[src/rtl/mlp_ram_pkg.sv]
// Shared types and elaboration helpers for the synchronous RAM and its read pipeline.
package mlp_ram_pkg;

  typedef enum logic {
    CLEAR = 1'b0,
    READY = 1'b1
  } ram_state_e;

  localparam int READ_LATENCY_MIN = 1;
  localparam int READ_LATENCY_MAX = 3;

  function automatic int lanes_of(input int data_bits, input int lane_bits);
    return data_bits / lane_bits;
  endfunction

  function automatic bit read_latency_ok(input int read_latency);
    return (read_latency >= READ_LATENCY_MIN) && (read_latency <= READ_LATENCY_MAX);
  endfunction

endpackage

[src/rtl/mlp_ram_rdpipe.sv]
// Valid+data delay line; data stages only load on a valid beat so the output word holds between reads.
module mlp_ram_rdpipe #(
  parameter int DEPTH = 1,
  parameter int WIDTH = 8
) (
  input  logic             clk,
  input  logic             reset_n,
  input  logic             in_valid,
  input  logic [WIDTH-1:0] in_data,
  output logic             out_valid,
  output logic [WIDTH-1:0] out_data
);

  logic [DEPTH-1:0] vld;
  logic [WIDTH-1:0] dat [DEPTH];

  always_ff @(posedge clk or negedge reset_n) begin
    if (!reset_n) begin
      vld <= '0;
      for (int i = 0; i < DEPTH; i++) dat[i] <= '0;
    end else begin
      vld[0] <= in_valid;
      if (in_valid) dat[0] <= in_data;
      for (int i = 1; i < DEPTH; i++) begin
        vld[i] <= vld[i-1];
        if (vld[i-1]) dat[i] <= dat[i-1];
      end
    end
  end

  assign out_valid = vld[DEPTH-1];
  assign out_data  = dat[DEPTH-1];

endmodule

[src/rtl/mlp_sync_ram.sv]
// Single-port synchronous RAM with valid/ready requests, lane write enables,
// configurable read latency and a hardware clear sequence.
module mlp_sync_ram
  import mlp_ram_pkg::*;
#(
  parameter int ADDR_BITS      = 4,
  parameter int DATA_BITS      = 8,
  parameter int LANE_BITS      = 8,
  parameter int READ_LATENCY   = 1,
  parameter bit CLEAR_ON_RESET = 1'b1
) (
  input  logic                                       clk,
  input  logic                                       reset_n,
  input  logic                                       req_valid,
  output logic                                       req_ready,
  input  logic                                       req_write,
  input  logic [ADDR_BITS-1:0]                       req_addr,
  input  logic [DATA_BITS-1:0]                       req_wdata,
  input  logic [lanes_of(DATA_BITS, LANE_BITS)-1:0]  req_be,
  output logic                                       rsp_valid,
  output logic [DATA_BITS-1:0]                       rsp_rdata,
  input  logic                                       clear_req,
  output logic                                       busy
);

  localparam int LANES = lanes_of(DATA_BITS, LANE_BITS);
  localparam int DEPTH = 2 ** ADDR_BITS;
  localparam logic [ADDR_BITS-1:0] ADDR_LAST = '1;
  localparam ram_state_e RESET_STATE = CLEAR_ON_RESET ? CLEAR : READY;

  if (!read_latency_ok(READ_LATENCY)) begin : g_bad_latency
    $error("mlp_sync_ram: READ_LATENCY must be within 1..3");
  end
  if ((DATA_BITS % LANE_BITS) != 0) begin : g_bad_lanes
    $error("mlp_sync_ram: DATA_BITS must be a multiple of LANE_BITS");
  end

  ram_state_e           state, state_n;
  logic [ADDR_BITS-1:0] clr_cnt, clr_cnt_n;
  logic                 clr_step;
  logic                 accept, wr_en, rd_en, clr_we;

  logic [DATA_BITS-1:0] mem [DEPTH];

  logic                 cap_valid;
  logic [DATA_BITS-1:0] cap_data;

  always_ff @(posedge clk or negedge reset_n) begin
    if (!reset_n) begin
      state   <= RESET_STATE;
      clr_cnt <= '0;
    end else begin
      state   <= state_n;
      clr_cnt <= clr_cnt_n;
    end
  end

  always_comb begin
    state_n   = state;
    clr_cnt_n = clr_cnt;
    clr_step  = 1'b0;
    req_ready = 1'b0;
    busy      = 1'b0;
    case (state)
      CLEAR: begin
        busy     = 1'b1;
        clr_step = 1'b1;
        // Explicit last-address compare; never rely on the counter wrapping.
        if (clr_cnt == ADDR_LAST) begin
          state_n   = READY;
          clr_cnt_n = '0;
        end else begin
          clr_cnt_n = clr_cnt + 1'b1;
        end
      end
      READY: begin
        req_ready = reset_n;
        if (clear_req) state_n = CLEAR;
      end
      default: state_n = RESET_STATE;
    endcase
  end

  assign accept = req_valid && req_ready;
  assign wr_en  = accept && req_write;
  assign rd_en  = accept && !req_write;
  assign clr_we = clr_step && reset_n;

  // Array contents are deliberately left out of reset.
  always_ff @(posedge clk) begin
    if (clr_we) begin
      mem[clr_cnt] <= '0;
    end else if (wr_en) begin
      for (int i = 0; i < LANES; i++) begin
        if (req_be[i]) mem[req_addr][i*LANE_BITS +: LANE_BITS] <= req_wdata[i*LANE_BITS +: LANE_BITS];
      end
    end
  end

  always_ff @(posedge clk or negedge reset_n) begin
    if (!reset_n) begin
      cap_valid <= 1'b0;
      cap_data  <= '0;
    end else begin
      cap_valid <= rd_en;
      if (rd_en) cap_data <= mem[req_addr];
    end
  end

  if (READ_LATENCY > 1) begin : g_pipe
    mlp_ram_rdpipe #(
      .DEPTH (READ_LATENCY - 1),
      .WIDTH (DATA_BITS)
    ) u_rdpipe (
      .clk       (clk),
      .reset_n   (reset_n),
      .in_valid  (cap_valid),
      .in_data   (cap_data),
      .out_valid (rsp_valid),
      .out_data  (rsp_rdata)
    );
  end else begin : g_nopipe
    assign rsp_valid = cap_valid;
    assign rsp_rdata = cap_data;
  end

endmodule

[config.mk]
export PLATFORM = ihp-sg13g2
export DESIGN_NAME = mlp_sync_ram
export DESIGN_NICKNAME = d
export VERILOG_FILES = /design/src/rtl/mlp_ram_pkg.sv /design/src/rtl/mlp_ram_rdpipe.sv /design/src/rtl/mlp_sync_ram.sv
export SDC_FILE = /design/constraint.sdc
export NUM_CORES = 1
export LEC_CHECK = 0
export BUFFER_PORTS_ARGS = -buffer_cell sg13g2_buf_2
export CORE_ASPECT_RATIO = 1.4
export CORE_UTILIZATION = 50
export DETAILED_ROUTE_END_ITERATION = 7
export PLACE_DENSITY = 0.69
export SETUP_SLACK_MARGIN = 0.02
export SLEW_MARGIN = 10
export SYNTH_ARGS = -nofsm -noshare
export SYNTH_HDL_FRONTEND = slang
export SYNTH_SLANG_ARGS = --single-unit
[constraint.sdc]
create_clock -name clk -period 1.75 [get_ports clk]
set_input_delay 0.0875 -clock clk [delete_from_list [all_inputs] [get_ports clk]]
set_output_delay 0.0875 -clock clk [all_outputs]
set_load 0.02 [all_outputs]
Word-level counts from Yosys, hierarchy flattened
Memories as Yosys holds them, arrays and structs flattened. A register that Yosys moved wholly into a read port is not among the register bits. Index checks and enable logic that the tools add are counted.

Bitwise gates (word level): 1. $add $sub $neg: 1. Mux-type cells: 15. Eq/ne operators: 1. Reduce and logical (&&, ||, !) cells: 7.

Operator list (number): $mux 1 (11); $mux 4 (2); $mux 8 (1); $reduce_or 8->1 (1); $add 4x1->4 const B (1); $eq 4x4->1 const B (1); $logic_and 1x1->1 (4); $logic_not 1->1 (2); $pmux 1 s2 (1); $not 1->1 (1).

Flip-flop bits (word level): 6. Bits in writable memories: 128. Word-level logic and storage cells: 29. Memories kept: 1. Bits of input ports: 18.

Memories: mem (words 16, bits a word 8, rd ports 1, clocked after Yosys merged registers in 1, wr ports 1, RTL line mlp_sync_ram.sv:43) `logic [DATA_BITS-1:0] mem [DEPTH];`.

Logic depth before layout (Yosys ltp)
Gate-level depths: netlist of the first run.

Depth in word-level cells: 8. Mapped depth: 8.

Worst setup path after synthesis of the first run
OpenSTA, ideal clock, no wires.

Path type: reg-to-reg. Start: reg state. End: mem mem[4][0]. Arrival: 0.991 ns. Path buffers: 2. Period minus slack after synthesis: 1.112 ns. Stages on the path, launching flop included: 8. Library setup time: 0.122 ns. Slack: 0.638 ns. Cells stage by stage: dfrbpq_1 buf_16 nand2_2 nor3_2 nor2b_2 a21o_1 buf_2 mux2_1.

Longest elaborated chain between the ends: 8. Elaborated cells between the ends (all ways): 14. Those cells by class: mux: 10; reduce/logical: 4.

RTL lines: start: declaration (RTL line mlp_sync_ram.sv:38) `ram_state_e state, state_n;`; start signal: assignment (RTL line mlp_sync_ram.sv:53) `state <= state_n;`; $mux 1 (RTL line mlp_sync_ram.sv:64) `case (state)`; $logic_and 1x1->1 (RTL line mlp_sync_ram.sv:84) `assign accept = req_valid && req_ready;`; $logic_and 1x1->1 (RTL line mlp_sync_ram.sv:85) `assign wr_en = accept && req_write;`; $mux 1 (RTL line mlp_sync_ram.sv:93) `end else if (wr_en) begin`; $mux 1 (RTL line mlp_sync_ram.sv:91) `if (clr_we) begin`; $mux 1 (implied by the code) (RTL line mlp_sync_ram.sv:95) `if (req_be[i]) mem[req_addr][i*LANE_BITS +: LANE_BITS] <= req_wdata[i*LANE_BITS +: LANE_BITS];`; $reduce_or 8->1 (no line); $mux 8 (no line), or another cell as far along; end: declaration (RTL line mlp_sync_ram.sv:43).

Parallel ways exist; a longest one is shown, timed or not.

Worst setup path in the final report of the first run
Start: reg state. End: mem mem[4][4].

The elaborated chain is that of the path after synthesis.

==> impl_results.md, run 1 <==
* Status: complete, but fails checks
* Violated checks: fanout limit
* R2r worst-path depth at 5
* Max_slew headroom at a little over 80%
* Type of origin of the critical path: register
* Vias per cell at 6.04
* Share of cells above drive strength 1 at 13.2%
* Non-filler instance count after layout at 726
* # diodes at 0
* CP endpoint kind: register
* Slew @ Worst Pin at 0.450 ns
* Min-Delay Startpoint: req_wdata[4]
* Post-Syn Instances at 504
* Final Hold Viols at 0
* R2R setup slack at 0.32 ns
* Max-fanout violation count at 1
* FP Rows at 49
* Final Wtd Congestion at 0.454
* Critical Path Max Stage Delay at 0.37 ns
* Post-detailed-route DRC marker count at 0
* Clock skew at 0.00626 ns
* 1st-iter DRT viols at 223
* Hold crit path type: input pin to register
* Hold endpoint: mem[0][4]
* RSZ-0062 raised after global routing: no
* Reported max-cap violation count at 0
* Ys Warns at 1
* VDD IR-drop max at 12.6 mV
* Gr ovfl total at 0
* Area Growth Syn to Fin at 20.0%
* Total iterations of the first detailed-routing run at 4
* FF+latch count, synth at 142
* Final period util at 81.9%
* Setup crit start: state
* Data required, critical path at approximately 2.0 ns
* Top delay family on crit path: simple AND/OR/NAND/NOR gates
* Post-Syn Area at 12500 µm²
* Final Util at 60.8%
* Number of buffers created by CTS at 49
* Number of global-route vias before repair at 4844
* Static leakage at 710 nW
* Post-DP HPWL at 16.2 mm
* Total Routing Usage GR at 8.42%
* Die area at ~37000 µm²
* CTS tree: built
* Final WL at 22.5 mm
* Placed Cells at 662
* Critical-path top delay cell: a21o_1
* Crit Path Class: register to register
* # IOs at 29
* Crit path cell chain: nand2_2 -> nor3_2 -> nor2b_2 -> a21o_1 -> mux2_1
* Core box area at 24600 µm²
* Final slew viol count at 0
* Max Fanout on Critical Path at 8
* R2R Path End: mem[4][4]
* Die W at 169 µm
* H-tree depth at 5
* Worst Hold Depth at 3
* Layout fillers at 1179
* First-pass GRT wire length at 34.5 mm
* WL per Instance at 31.0 µm
* Via count at 4386
* IO buf count at 28
* Fin crit period at 1.43 ns
* Worst R2R Start: state
* Worst path bufs/invs at 0
* Clock-pin slew on the worst setup and hold paths at 0.03 ns
* Post-synthesis sequential area ratio at 55.7%
* Power density over the cells at 643 nW/µm²
* Clk sinks at 142
* Starting Density at 50.7%
* Post-cts resize count at 0
* Fmax achieved at approximately 700 MHz
* Nets@finish at between 700 and 800
* Largest net degree at the start of global routing at 17
* DRT antenna net count at 0
* Synth unique cells at 33
* Die height at 222 µm
* Synthesized area per cell at 24.8 µm²
* Final TNS setup at 0 ns
* Root Buffer: buf_8
* Critical path arrival at 1.68 ns
* CTS Buffer Depth at 3
* TAP cells at 0
* Final setup violation count at 0
* Clock insertion delay at the later pin of the skew report at 0.37 ns
* Initial antenna violation count at 0
[metal layers]
metal | vias up | track usage [%] | wire length (µm)
Metal5 | - | 0 | 0
Metal4 | 0 | 0.197 | 596
Metal3 | 96 | 12.4 | 9530
Metal2 | 2029 | 22.3 | 12400
Metal1 | 2261 | - | -
[placed cells by master, fill, tap and decap left out, drive strengths merged, types with 5 or more instances in the layout]
cell / instances
buf: 133
a21oi: 8
nor2b: 9
and2: 19
dfrbpq: 142
tiehi: 128
inv: 19
mux2: 148
nand2: 5
nand3: 13
o21ai: 16
nor2: 9
mux4: 20
nand2b: 14
a22oi: 24
[kinds of logic (layout without fill, tap and decap cells)]
group,Yosys count,after routing,synth area share [%]
and+or+nand+nor,77,77,5.89
DFF,142,142,55.7
other,1,128,0.0581
muxes,168,168,27.6
buffers and inverters,58,153,5.74
AOI/OAI and AO/OA,54,54,4.50
xor gates and xnor gates,4,4,0.465
[cells in the mapped netlist, drive strengths merged]
cell	number	share of area [%]
a21o	3	0.32
a21oi	8	0.58
a221oi	3	0.35
a22oi	24	2.1
and2	19	1.4
and4	1	0.12
buf	53	5.5
dfrbpq	142	56
inv	5	0.22
mux2	148	22
mux4	20	6.1
nand2	5	0.32
nand2b	14	1.1
nand3	13	0.94
nor2	9	0.55
nor2b	9	0.77
nor3	3	0.39
o21ai	16	1.2
or2	3	0.22
or3	1	0.10
tiehi	1	0.058
xnor2	2	0.23
xor2	2	0.23
[flip-flops by register name (all words and copies together), names as in the netlist]
| signal | count |
|---|---|
| clr_cnt | 4 |
| mem | 128 |
| rsp_rdata | 8 |
| rsp_valid | 1 |
| state | 1 |
[repair_timing]
item | 4_1_cts | 5_1_grt
hold endpoints to repair | 1 | 0
hold buffers | 1 | 0
setup buffers | 0 | 0
endpoints found under the setup margin | 0 | 0
[stage by stage]
step | worst slack [ns] | hold slack [ns] | instance area, µm² | power (mW)
final | 0.317 | 0.0212 | 15000 | 9.63
after global routing | 0.215 | 0.0101 | 15000 | 9.91
after CTS | 0.315 | 0.0118 | 15000 | 9.65
after detailed placement | 0.321 | 0.230 | 13400 | 5.75
after global placement | 0.348 | 0.224 | 13400 | 5.74
after floorplan | 0.638 | 0.161 | 13400 | 5.57
[tightest hold or removal path: stages]
cell	delay [ns]
buf_2	0.06
and2_1	0.08
mux2_1	0.12
[where the power goes]
part	total (mW)	switching, mW	internal [mW]
combinational	0.935	0.470	0.465
sequential	4.79	0.107	4.68
clock	3.91	1.18	2.73
[how the worst max path moves through the flow]
| stage | to | slack, ns | depth (start not counted) |
|---|---|---|---|
| after floorplan | mem[4][0] | 0.64 | 7 |
| after global placement | mem[4][0] | 0.35 | 5 |
| after detailed placement | mem[11][4] | 0.32 | 6 |
| after CTS | mem[4][0] | 0.32 | 5 |
| after global routing | mem[4][3] | 0.21 | 5 |
| final | mem[4][4] | 0.32 | 5 |
[layout make-up]
type | instances | area, µm² | share of cell area (%)
repair buffers | 85 | 688 | 4.59
tie cells | 128 | 929 | 6.20
flip-flops and latches | 142 | 6960 | 46.4
inverters | 5 | 27.2 | 0.182
clock inverters | 14 | 76.2 | 0.509
clock buffers | 49 | 1500 | 10.0
multi-input cells | 303 | 4800 | 32.1
Power figures use the tool's default switching activity.
==> inputs of run 2 (changes only) <==
Settings changed: PLACE_DENSITY 0.69 to 0.72.
Clock period 1.75 ns to 1.2 ns, I/O delays scaled along.
==> impl_results.md, run 2 (synthesis results as in run 1) <==
* Static leakage at 698 nW (was 710 nW)
* Hold slack final at 0.0164 ns (was 0.0212 ns)
* Core box area at 24600 µm² (unchanged)
* Sw power at 2.53 mW (was 1.76 mW)
* Total Routing Usage GR at 8.19% (was 8.42%)
* Clock insertion delay at the later pin of the skew report at 0.37 ns (about the same)
* Hold endpoint: mem[0][7] (was mem[0][4])
* Power density over the cells at 916 nW/µm² (was 643 nW/µm²)
* VDD IR-drop max at 13.0 mV (was 12.6 mV)
* Max-fanout violation count at 1 (unchanged)
* Final Wtd Congestion at 0.459 (was 0.454)
* CTS tree: built (unchanged)
* R2R setup slack at 0.06 ns (was 0.32 ns)
* 1st-iter DRT viols at 239 (was 223)
* Min-Delay Startpoint: req_wdata[7] (was req_wdata[4])
* Starting Density at 50.7% (unchanged)
* First-pass GRT wire length at 34.1 mm (was 34.5 mm)
* DRT antenna net count at 0 (unchanged)
* Nets@finish at 749 (was 732)
* Die W at 169 µm (unchanged)
* Number of global-route vias before repair at 4781 (was 4844)
* Post-DP HPWL at 16.0 mm (was 16.2 mm)
* GRT busiest layer: Metal2 (unchanged)
* Commonest cells after routing, fill and taps aside: mux2_1 (148), dfrbpq_1 (140), tiehi (128), buf_8 (45), buf_2 (39) (was mux2_1 (148), dfrbpq_1 (142), tiehi (128), buf_1 (50), buf_2 (34))
* Number of buffers created by CTS at 49 (unchanged)
* R2r worst-path depth at 7 (was 5)
* Final period util at 95.0% (was 81.9%)
* Clk sinks at 142 (unchanged)
* Max reg flops at 128 (unchanged)
* Clock skew at 0.00766 ns (was 0.00626 ns)
* Final Util at 62.7% (was 60.8%)
* Sequential power share at 49.2% (was 49.7%)
* Status: complete, but fails checks (unchanged)
* Final setup violation count at 0 (unchanged)
* Fin crit period at 1.14 ns (was 1.43 ns)
* Switching portion of total power at 17.9% (was 18.2%)
* Type of origin of the critical path: register (unchanged)
* RSZ-0062 raised after global routing: no (unchanged)
* Crit Path Class: register to register (unchanged)
* R2R Path End: mem[3][4] (was mem[4][4])
* Top reg by flops: mem (unchanged)
* WL per Instance at 29.4 µm (was 31.0 µm)
* Metal3 GRT Util at 11.5% (was 12.4%)
* Via count at 4467 (was 4386)
* Dpl ws at -0.0452 ns (was 0.321 ns)
* Clock-pin slew on the worst setup and hold paths at 0.03 ns (about the same)
* # diodes at 0 (unchanged)
* Layout fillers at 1141 (was 1179)
* Root Buffer: buf_8 (unchanged)
* Largest net degree at the start of global routing at 17 (unchanged)
* Final worst slack at 0.0605 ns (was 0.317 ns)
* Initial antenna violation count at 0 (unchanged)
* Gr ovfl total at 0 (unchanged)
* Clock share of power at 40.0% (was 40.6%)
* Worst Hold Depth at 3 (unchanged)
* Critical path arrival at 1.38 ns (was 1.68 ns)
* CP endpoint kind: register (unchanged)
* H-tree depth at 5 (unchanged)
* Area Growth Syn to Fin at 23.6% (was 20.0%)
* FP Rows at 49 (unchanged)
* Reported max-cap violation count at 0 (unchanged)
* Vias per cell at 6.01 (was 6.04)
* Logic pwr share at 10.8% (was 9.7%)
* Metal2 GRT Util at 22.6% (was 22.3%)
* Final slew viol count at 0 (unchanged)
* TAP cells at 0 (unchanged)
* Data required, critical path at 1.44 ns (was 1.99 ns)
* Max_slew headroom at 89.1% (was 82.1%)
* Final Hold Viols at 0 (unchanged)
* Final WL at 21.8 mm (was 22.5 mm)
* Die area at 37400 µm² (unchanged)
* Post-detailed-route DRC marker count at 0 (unchanged)
* Worst R2R Start: clr_cnt[0] (was state)
* Total iterations of the first detailed-routing run at 4 (unchanged)
* Max Fanout on Critical Path at 4 (was 8)
* IO buf count at 28 (unchanged)
* Fmax achieved at 878 MHz (was 698 MHz)
* # IOs at 29 (unchanged)
* Internal power at 11.6 mW (was 7.87 mW)
* CTS Buffer Depth at 3 (unchanged)
* Most common cell after layout, fill and taps aside: mux2_1 (unchanged)
* Slew @ Worst Pin at 0.274 ns (was 0.450 ns)
* Violated checks: fanout limit (unchanged)
* Share of cells above drive strength 1 at 17.9% (was 13.2%)
* Metal4 usage at 0% (was 0.197%)
* Die height at 222 µm (unchanged)
* Hold crit path type: input pin to register (unchanged)
==> run 2: metrics by stage <==
step	TNS, ns	instances	instance area, µm²	total power, mW
after global routing	0	743	15400	14.6
after global placement	0	672	13700	8.44
after detailed placement	-0.304	672	13700	8.46
final	0	743	15400	14.1
after CTS	0	738	15400	14.1
after floorplan	0	631	13400	8.12
==> run 2: worst max-delay path: stages (launching register included) <==
cell and delay, ns:
dfrbpq_1 0.18, nor2b_2 0.12, and2_2 0.14, and2_2 0.13
a22oi_1 0.13, buf_1 0.10, buf_1 0.07, mux2_1 0.14
==> run 2: final cells by class <==
cell class | instances | area (µm²) | share of cell area, %
sequential | 142 | 6960 | 45.1
multi-input combinational | 303 | 4810 | 31.2
clock buffer | 49 | 1500 | 9.75
timing repair buffer | 102 | 1120 | 7.27
tie | 128 | 929 | 6.02
clock inverter | 14 | 76.2 | 0.494
inverter | 5 | 27.2 | 0.176
==> run 2: routing by layer <==
metal   wire (µm)  vias up
Metal5          0        -
Metal4        359        0
Metal3       8590       63
Metal2      12900     2113
Metal1          -     2291
==> run 2: how the worst max path moves through the flow <==
stage	startpoint	to	slack [ns]	cells after the start
after floorplan	state	mem[4][0]	0.09	7
after global placement	state	mem[0][7]	0.004	5
after detailed placement	state	mem[0][0]	-0.05	5
after CTS	state	mem[3][0]	0.03	6
after global routing	clr_cnt[0]	mem[3][0]	0.005	6
final	clr_cnt[0]	mem[3][4]	0.06	7
==> run 2: what timing repair did <==
item	in CTS	in global routing
setup endpoints to repair	15	99
pin swaps	0	2
hold buffers	3	0
endpoints found under the hold margin	3	0
cloned	0	0
gates resized for setup	2	12
setup buffers	0	5
==> run 2: power by group through the flow <==
stage               logic, mW  registers, mW  clock network (mW)
floorplan                1.11           7.01                   0
detailed placement       1.45           7.00                   0
global placement         1.44           7.00                   0
finish                   1.52           6.96                5.65
global route             1.62           6.98                5.96
CTS                      1.47           6.95                5.70
==> inputs of run 3 (changes only) <==
Settings changed: CTS_CLUSTER_SIZE set to 8.
Clock period 1.2 ns to 0.96 ns, I/O delays scaled along.
==> impl_results.md, run 3 (synthesis results as in run 1) <==
* Status: complete, but fails checks (unchanged)
* Violated checks: fanout limit, setup timing (was fanout limit)
* Setup crit start: state (was clr_cnt[0])
* Data required, critical path at 1.20 ns (was 1.44 ns)
* Internal power at 14.7 mW (was 11.6 mW)
* # IOs at 29 (unchanged)
* Root Buffer: buf_8 (unchanged)
* Critical path arrival at 1.36 ns (was 1.38 ns)
* Largest net degree at the start of global routing at 17 (unchanged)
* Gr ovfl total at 0 (unchanged)
* Die height at 222 µm (unchanged)
* Worst R2R Start: state (was clr_cnt[0])
* Static leakage at 670 nW (was 698 nW)
* Post-detailed-route DRC marker count at 0 (unchanged)
* TAP cells at 0 (unchanged)
* Fin crit period at 1.11 ns (was 1.14 ns)
* # diodes at 0 (unchanged)
* Slew @ Worst Pin at 0.290 ns (was 0.274 ns)
* Nets@finish at 804 (was 749)
* Max Fanout on Critical Path at 8 (was 4)
* Final slew viol count at 0 (unchanged)
* DRT antenna net count at 0 (unchanged)
* Via count at 4718 (was 4467)
* CTS tree: built (unchanged)
* Reported max-cap violation count at 0 (unchanged)
* Number of buffers created by CTS at 49 (unchanged)
* Metal3 GRT Util at 12.7% (was 11.5%)
* RSZ-0062 raised after global routing: yes (was no)
* Post-DP HPWL at 17.3 mm (was 16.0 mm)
* Metal2 Wirelength at 13.2 mm (was 12.9 mm)
* H-tree depth at 5 (unchanged)
* Max-fanout violation count at 1 (unchanged)
* 1st-iter DRT viols at 170 (was 239)
* WL per Instance at 29.7 µm (was 29.4 µm)
* Hold crit path type: input pin to register (unchanged)
* Hold slack final at 0.0288 ns (was 0.0164 ns)
* Total iterations of the first detailed-routing run at 4 (unchanged)
* Clock skew at 0.00605 ns (was 0.00766 ns)
* Power density over the cells at 1110 nW/µm² (was 916 nW/µm²)
* Clock-pin slew on the worst setup and hold paths at 0.03 ns (about the same)
* Metal2 GRT Util at 23.6% (was 22.6%)
* Clock share of power at 39.4% (was 40.0%)
* Die area at 37400 µm² (unchanged)
* Final period util at 116% (was 95.0%)
* Max_slew headroom at 88.4% (was 89.1%)
* Final setup violation count at 135 (was 0)
* VDD IR-drop max at 13.0 mV (about the same)
* Metal3 WL at 9.61 mm (was 8.59 mm)
* Vias per cell at 5.91 (was 6.01)
* Final Hold Viols at 0 (unchanged)
* Total power at 18.0 mW (was 14.1 mW)
* Metal4 usage at 0.580% (was 0%)
* Switching portion of total power at 18.2% (was 17.9%)
* Clk sinks at 142 (unchanged)
* Final Wtd Congestion at 0.456 (was 0.459)
* Commonest cells after routing, fill and taps aside: mux2_1 (148), dfrbpq_1 (139), tiehi (128), buf_8 (64), buf_1 (62) (was mux2_1 (148), dfrbpq_1 (140), tiehi (128), buf_8 (45), buf_2 (39))
* Area Growth Syn to Fin at 29.3% (was 23.6%)
* Starting Density at 50.7% (unchanged)
* CP endpoint kind: register (unchanged)
* Total Routing Usage GR at 8.86% (was 8.19%)
* Initial antenna violation count at 0 (unchanged)
* Crit Path Class: register to register (unchanged)
* Fmax achieved at 899 MHz (was 878 MHz)
* Placed Cells at 727 (was 672)
* Sequential power share at 48.3% (was 49.2%)
* Final WL at 23.7 mm (was 21.8 mm)
* Min-Delay Startpoint: req_wdata[7] (unchanged)
* Core box area at 24600 µm² (unchanged)
* Most common cell after layout, fill and taps aside: mux2_1 (unchanged)
* Top reg by flops: mem (unchanged)
* Sw power at 3.27 mW (was 2.53 mW)
* GRT busiest layer: Metal2 (unchanged)
* Metal4 Wirelength at 848 µm (was 359 µm)
* Die W at 169 µm (unchanged)
* CTS Buffer Depth at 3 (unchanged)
* FP Rows at 49 (unchanged)
* Non-filler instance count after layout at 798 (was 743)
* Max reg flops at 128 (unchanged)
* Final worst slack at -0.152 ns (was 0.0605 ns)
* Clock insertion delay at the later pin of the skew report at 0.37 ns (about the same)
* IO buf count at 28 (unchanged)
* Number of global-route vias before repair at 5155 (was 4781)
* Type of origin of the critical path: register (unchanged)
* First-pass GRT wire length at 36.5 mm (was 34.1 mm)
* Logic pwr share at 12.2% (was 10.8%)
* Share of cells above drive strength 1 at 21.1% (was 17.9%)
[run 3: stage by stage]
stage / TNS, ns / setup slack (ns) / utilization [%] / instance area [µm²]
final: -12.80 / -0.152 / 65.5 / 16100
after global routing: -22.31 / -0.230 / 65.5 / 16100
after CTS: -13.35 / -0.164 / 65.2 / 16100
after detailed placement: -14.21 / -0.154 / 58.2 / 14300
after global placement: -11.48 / -0.144 / 58.2 / 14300
after floorplan: -5.49 / -0.0961 / - / 13500
[run 3: worst paths after layout]
check                                to  slack [ns]  cells after the start
hold reg to reg            rsp_rdata[4]        0.31                      2
setup reg to reg              mem[0][3]       -0.15                      6
max in group asynchronous  rsp_rdata[4]        0.57                      3
setup / recovery              mem[0][3]       -0.15                      6
min in group asynchronous    clr_cnt[0]        0.04                      2
hold / removal                mem[2][7]        0.03                      3
[run 3: final cells by class]
type,count,area (µm²)
Fill cell,1082,8490
Sequential cell,142,6960
Multi-Input combinational cell,303,4820
Timing Repair Buffer,157,1810
Clock buffer,49,1500
Tie cell,128,929
Clock inverter,14,76.2
Inverter,5,34.5
[run 3: power groups by stage]
stage / sequential [mW] / combinational, mW / clock, mW
after floorplan: 8.77 / 1.42 / 0
after global placement: 8.74 / 2.04 / 0
after detailed placement: 8.75 / 2.06 / 0
after CTS: 8.69 / 2.15 / 7.13
after global routing: 8.71 / 2.35 / 7.45
final: 8.69 / 2.20 / 7.09
[run 3: routing by layer]
layer	up-vias	share of wire, %
Metal1	2405	-
Metal5	-	0
Metal2	2200	56
Metal3	113	41
Metal4	0	3.6
[run 3: critical path, cell delays in order, from the launching register on]
cell      delay, ns
dfrbpq_2       0.20
nand2_2        0.08
nor3_2         0.10
nor2b_2        0.17
a21o_1         0.15
buf_8          0.11
mux2_1         0.17
[run 3: what timing repair did]
action | CTS | global route
setup endpoints to repair | 138 | 138
pin swaps | 6 | 6
setup buffers | 5 | 4
hold buffers | 2 | 0
gates cloned | 0 | 0
gates resized for setup | 21 | 8
endpoints found under the hold margin | 3 | 0
